## src/rtl/cdb_arbiter.sv

```systemverilog
// rtl/cdb_arbiter.sv - round-robin arbiter driving one registered common data bus broadcast per cycle
module cdb_arbiter #(
  parameter int N_REQ     = 4,
  parameter int ROB_WIDTH = 4
) (
  input  logic                         clk,
  input  logic                         reset,
  input  logic [N_REQ-1:0]             req_valid,
  input  logic [N_REQ*ROB_WIDTH-1:0]   req_tag,
  input  logic [N_REQ*32-1:0]          req_data,
  output logic [N_REQ-1:0]             req_ready,
  input  logic                         flush,
  output logic                         cdb_valid,
  output logic [ROB_WIDTH-1:0]         cdb_tag,
  output logic [31:0]                  cdb_data
);

  localparam int PTR_W = (N_REQ > 1) ? $clog2(N_REQ) : 1;
  localparam logic [PTR_W-1:0] LAST_IDX = PTR_W'(N_REQ - 1);

  logic [PTR_W-1:0]     rr_ptr;
  logic [N_REQ-1:0]     grant;
  logic [PTR_W-1:0]     grant_idx;
  logic                 grant_any;
  logic [ROB_WIDTH-1:0] sel_tag;
  logic [31:0]          sel_data;

  // Search starts at rr_ptr and wraps; the first valid requester wins.
  always_comb begin
    int idx;
    grant     = '0;
    grant_idx = '0;
    grant_any = 1'b0;
    for (int k = 0; k < N_REQ; k++) begin
      idx = int'(rr_ptr) + k;
      if (idx >= N_REQ) idx = idx - N_REQ;
      if (!grant_any && req_valid[idx]) begin
        grant[idx] = 1'b1;
        grant_idx  = PTR_W'(idx);
        grant_any  = 1'b1;
      end
    end
    if (reset || flush) begin
      grant     = '0;
      grant_any = 1'b0;
    end
  end

  assign req_ready = grant;

  always_comb begin
    sel_tag  = '0;
    sel_data = '0;
    for (int i = 0; i < N_REQ; i++) begin
      if (grant_idx == PTR_W'(i)) begin
        sel_tag  = req_tag[i*ROB_WIDTH +: ROB_WIDTH];
        sel_data = req_data[i*32 +: 32];
      end
    end
  end

  // Tag and data hold their last broadcast when the bus goes idle.
  always_ff @(posedge clk) begin
    if (reset) begin
      cdb_valid <= 1'b0;
      cdb_tag   <= '0;
      cdb_data  <= '0;
      rr_ptr    <= '0;
    end else if (grant_any) begin
      cdb_valid <= 1'b1;
      cdb_tag   <= sel_tag;
      cdb_data  <= sel_data;
      rr_ptr    <= (grant_idx == LAST_IDX) ? '0 : grant_idx + 1'b1;
    end else begin
      cdb_valid <= 1'b0;
    end
  end

endmodule

```

## config.mk

```make
export PLATFORM = asap7
export DESIGN_NAME = cdb_arbiter
export DESIGN_NICKNAME = d
export VERILOG_FILES = /design/src/rtl/cdb_arbiter.sv
export SDC_FILE = /design/constraint.sdc
export NUM_CORES = 1
export LEC_CHECK = 0
export BUFFER_PORTS_ARGS = -buffer_cell BUFx2_ASAP7_75t_R
export CORE_ASPECT_RATIO = 2
export CORE_UTILIZATION = 51
export CORNER = WC
export CTS_CLUSTER_SIZE = 25
export DETAILED_ROUTE_END_ITERATION = 10
export PLACE_DENSITY = 0.89
export SLEW_MARGIN = 20
export SYNTH_ARGS = -nofsm -noshare
export SYNTH_HDL_FRONTEND = slang
export SYNTH_SLANG_ARGS = --single-unit
```

## constraint.sdc

```tcl
# times in ps, capacitances in fF
create_clock -name clk -period 632 [get_ports clk]
set_clock_uncertainty 5 [all_clocks]
set_input_delay 94.8 -clock clk [delete_from_list [all_inputs] [get_ports clk]]
set_output_delay 94.8 -clock clk [all_outputs]
set_load 5 [all_outputs]
```

# Yosys cells after proc, flatten, opt, wreduce, memory -nomap -nowiden
# Cells that the tools add are included.
# totals
latch_bits,0
ramBits,0
reg_bits,39
mem_bits_ro,0
word_cells,90
inputBits,151
output_inout_bits,41
mem_count,0
# classes
n_reduce_logical,12
shift,0
magnitude_cmp,12
addsub,8
eq_ne,3
n_mul,0
n_div,0
mux,48
bitwise_logic,3
# ops
operator,n
32-bit 2-to-1 mux,8
32-bit by 1-bit >= comparator with 1-bit output (second input constant),4
32-bit by 4-bit < comparator with 1-bit output (second input constant),4
4-bit 2-to-1 mux,9
1-bit 2-to-1 mux,18
4-bit OR,3
3-bit by 3-bit subtractor with 4-bit output (second input constant),3
2-bit 2-to-1 mux,5
3-bit >= comparator (second input constant),3
1-bit binary-select mux with 2-bit select,4
1-bit demux with 2-bit select,4
1-bit logical AND,7
2-bit by 2-bit adder with 3-bit output (second input constant),2
2-bit == test (second input constant),2
2-bit by 3-bit subtractor with 4-bit output (second input constant),1
2-bit by 1-bit adder with 3-bit output (second input constant),1
2-bit by 3-bit >= comparator with 1-bit output (second input constant),1
1-bit logical NOT,3
2-bit by 1-bit adder with 2-bit output (second input constant),1
2-bit by 1-bit == test with 1-bit output (second input constant),1
2-bit logical NOT,1
1-bit logical OR,1

# Depth between registers and ports, before layout
# logic_depth
depth_word,20
depth_mapped,8
mapped_depth_nobuf,6

# Worst setup path before layout
# No wires, ideal clock.
# synth_timing
kind,register -> output
startpoint,reg rr_ptr[1]
endpoint,out req_ready[1]
required_time_ps,532.2
arrival_ps,383.2
n_path_buf,2
stages_incl_launch_ff,7
setup_slack_ps,149.0
path_cell_list,DFFHQNx1 > AND2x2 > AO21x2 > AOI221x1 > BUFx6f > BUFx12f > AND3x1
# synth_via
elab_chain_len,16
word_cells_on_any_way,64
classes_between,7 x add/sub; 12 x order compare; 32 x mux; 3 x bitwise; 10 x reduce/logical
# synth_lines
item,line,rtl
from (decl),21,logic [PTR_W-1:0] rr_ptr;
from (signal assigned),73,rr_ptr <= (grant_idx == LAST_IDX) ? '0 : grant_idx + 1'b1;
"parallel branches: the longest is 14 deep, another holds 32-bit by 1-bit >= comparator with 1-bit output",-,
4-bit 2-to-1 mux (*),37,if (!grant_any && req_valid[idx]) begin
4-bit 2-to-1 mux (*),43,if (reset || flush) begin
to (decl),11,"output logic [N_REQ-1:0] req_ready,"
# Mark *: on every way between the ends. The select of a mux whose other input is x is not followed.

# Worst setup path after layout
# layout_timing
startpoint,reg rr_ptr[1]
endpoint,out req_ready[3]
# The elaborated chain is that of the path after synthesis.

==> results.toml <==
[run_status]
status = "finished, final reports clean"

[logic_synthesis]
syn_avg_cell_area_um2 = 0.113
ys_seq_area_share_pct = 25.8
yosysTopAreaCellShare_pct = 25.8
ys_ff_latch = 39
syn_nets = 542
synth_cell_types = 24
async_flop_share_pct = 0
ys_warn_count = 1
yosys.area.top_type = "DFFHQNx1"
synthTopCellsByArea = "DFFHQNx1, AO21x1, AO221x1"
yosys_most_used_dff = "DFFHQNx1"
synth_most_common_cell = "INVx1"
syn-instance-count = 391
netlist_top_cells_count = "INVx1, AO21x1, DFFHQNx1"
syn_area_um2 = 44.0

[placed_design]
hpwlAfterDp_um = 987
placement.io_buffers = 191
place_congestion = 0.578

[job]
maxCapViolCount = 0

[worst_hold_path]
hp-class = "input port to flop"

[power]
total_power_w = 0.000236
p_comb_share_pct = 47.9
p_sw_share_pct = 33.7
peakVddDrop_mv = 1.09
seqPwrFrac_pct = 32.7
powerDensity_nw_per_um2 = 3970
p_leak_nw = 761
p_switching_w = 0.0000797
cell_internal_pwr_w = 0.000156
p_clk_share_pct = 19.4

[clock_tree]
cts_made_buffers = 5
clock_sinks = 39
clock_latency_ps = 80
post_cts_resized = 0
cts_setup_buffers = 0
clockBufferDepth = 2
cts_tree = "done"
h-tree-depth = 2
cts_hold_buffers = 0
clkTransAtPathRegs_ps = 34
clockRootBuffer = "BUFx4"

[final_layout]
multiInputGateArea_um2 = 26.1
drive_gt1_share_pct = 50.6
utilization_pct = 70.3
nNetsFinal = 717
seqCellArea_um2 = 11.4
num_antenna_cells = 0
n_fill_cell = 494
areaGrowthSynthToFinish_pct = 35.2

[die]
die_h_um = 15.1
core_um2 = 84.7
io-pin-count = 192
start_util_pct = 52.0
fp.dieArea_um2 = 130
dieWidth_um = 8.57
row_count = 48

[sta]
fmax_ghz = 1.68
rsz0062_at_grt = "no"
setup_tns_ps = 0
worstMarginPinSlew_ps = 200
slew_headroom_pct = 37.3
finalHoldViolations = 0
finalSetupViolCount = 0
finalCritPeriodShare_pct = 94.4
period_needed_ps = 597
slew_viol_final = 0

[detailed_routing]
wirelength_mm = 1.21
viasPerCell = 6.17
drtIter0Drc = 87
wl_per_cell_um = 1.83
first_pass_iters = 4
antenna_left = 0
drcViolationCount = 0
vias = 4089

[worst_setup_path]
worstPathArrival_ps = 497
crit_path_end_kind = "output pin"
cp.required_ps = 532
worstPathCellList = "AND2x2 -> AO21x2 -> AOI221x1 -> AND3x1 -> BUFx2"
critPathKind = "flop to output pin"
slowest_delay_ps = 118
cp_max_fo = 9
critPathLaunchType = "flop"
critPathSlowestCell = "DFFHQNx1"

[global_route]
grt_overflow_total = 0
grt_pass1_vias = 4174
grt_pass1_wl_mm = 1.87
grt_max_degree = 39
grt_usage_pct = 11.2
[cells in the final DEF (no fill, tap or decap), types with 2 or more instances in the layout]
cell / synthesis / final
OR3x1: 38 / 38
INVx1: 77 / 76
NOR2x1: 2 / 2
AO21x1: 74 / 74
BUFx6f: 1 / 2
BUFx2: 25 / 197
OAI21x1: 4 / 4
AND2x4: 36 / 36
BUFx4: 0 / 5
AND2x2: 38 / 38
DFFHQNx1: 39 / 39
INVx2: 1 / 2
AND3x1: 5 / 5
BUFx10: 0 / 3
AO221x1: 37 / 36
[critical path: cells and delay by family (launching register included)]
kind	cells	cell delay (ps)
AND/OR/NAND/NOR	2	117
buffers and inverters	1	44
flip-flops	1	118
AO/OA/AOI/OAI	2	135
[per-stage QoR]
step           setup slack (ps)  cells  cell area [µm²]  hold slack (ps)
2_1_floorplan               149    391             44.0              113
3_3_place_gp                107    655             58.4              115
3_5_place_dp               94.8    655             58.4              116
4_1_cts                    38.3    663             59.5             65.4
5_1_grt                    19.1    663             59.5             63.8
6_report                   35.3    663             59.5             67.9
[registers in the layout, indices dropped and copies added, names as in the netlist]
signal and cells:
cdb_valid 1, cdb_tag 4, cdb_data 32, rr_ptr 2
[layer usage]
layer	GRT usage (%)	vias up	routed length, µm
M5	9.36	0	169
M7	0	-	0
M1	-	1658	-
M4	3.98	136	122
M3	24.3	330	594
M2	17.4	1965	328
M6	0	0	0
[power groups by stage]
stage	Sequential (W)	Combinational, W	Clock [W]
detailed placement	0.0000795	0.000113	0
global placement	0.0000792	0.000112	0
finish	0.0000773	0.000113	0.0000460
global route	0.0000777	0.000118	0.0000482
floorplan	0.0000784	0.0000915	0
CTS	0.0000772	0.000113	0.0000464
[final timing paths]
kind                   start            to  slack, ps  cells after the start
setup / recovery   rr_ptr[1]  req_ready[3]         35                      5
hold / removal         flush     rr_ptr[1]         68                      4
setup reg to reg   rr_ptr[1]  cdb_data[19]         91                      7
hold reg to reg   cdb_tag[3]    cdb_tag[3]        117                      3
[cell type report]
class / instances / area share [%]
clock buffer: 8 / 1.89
timing repair buffer: 199 / 24.6
tap: 96 / 4.70
inverter: 78 / 5.78
multi-input combinational: 243 / 43.9
sequential: 39 / 19.1
[cell families after synthesis]
| logic type | after synthesis | share of synthesized area [%] |
|---|---|---|
| AO/OA/AOI/OAI | 121 | 30.0 |
| XOR/XNOR | 1 | 0.364 |
| AND/OR/NAND/NOR | 121 | 29.0 |
| buffers and inverters | 109 | 14.8 |
| flip-flops | 39 | 25.8 |
No activity file was read; power rests on OpenSTA's default activity.
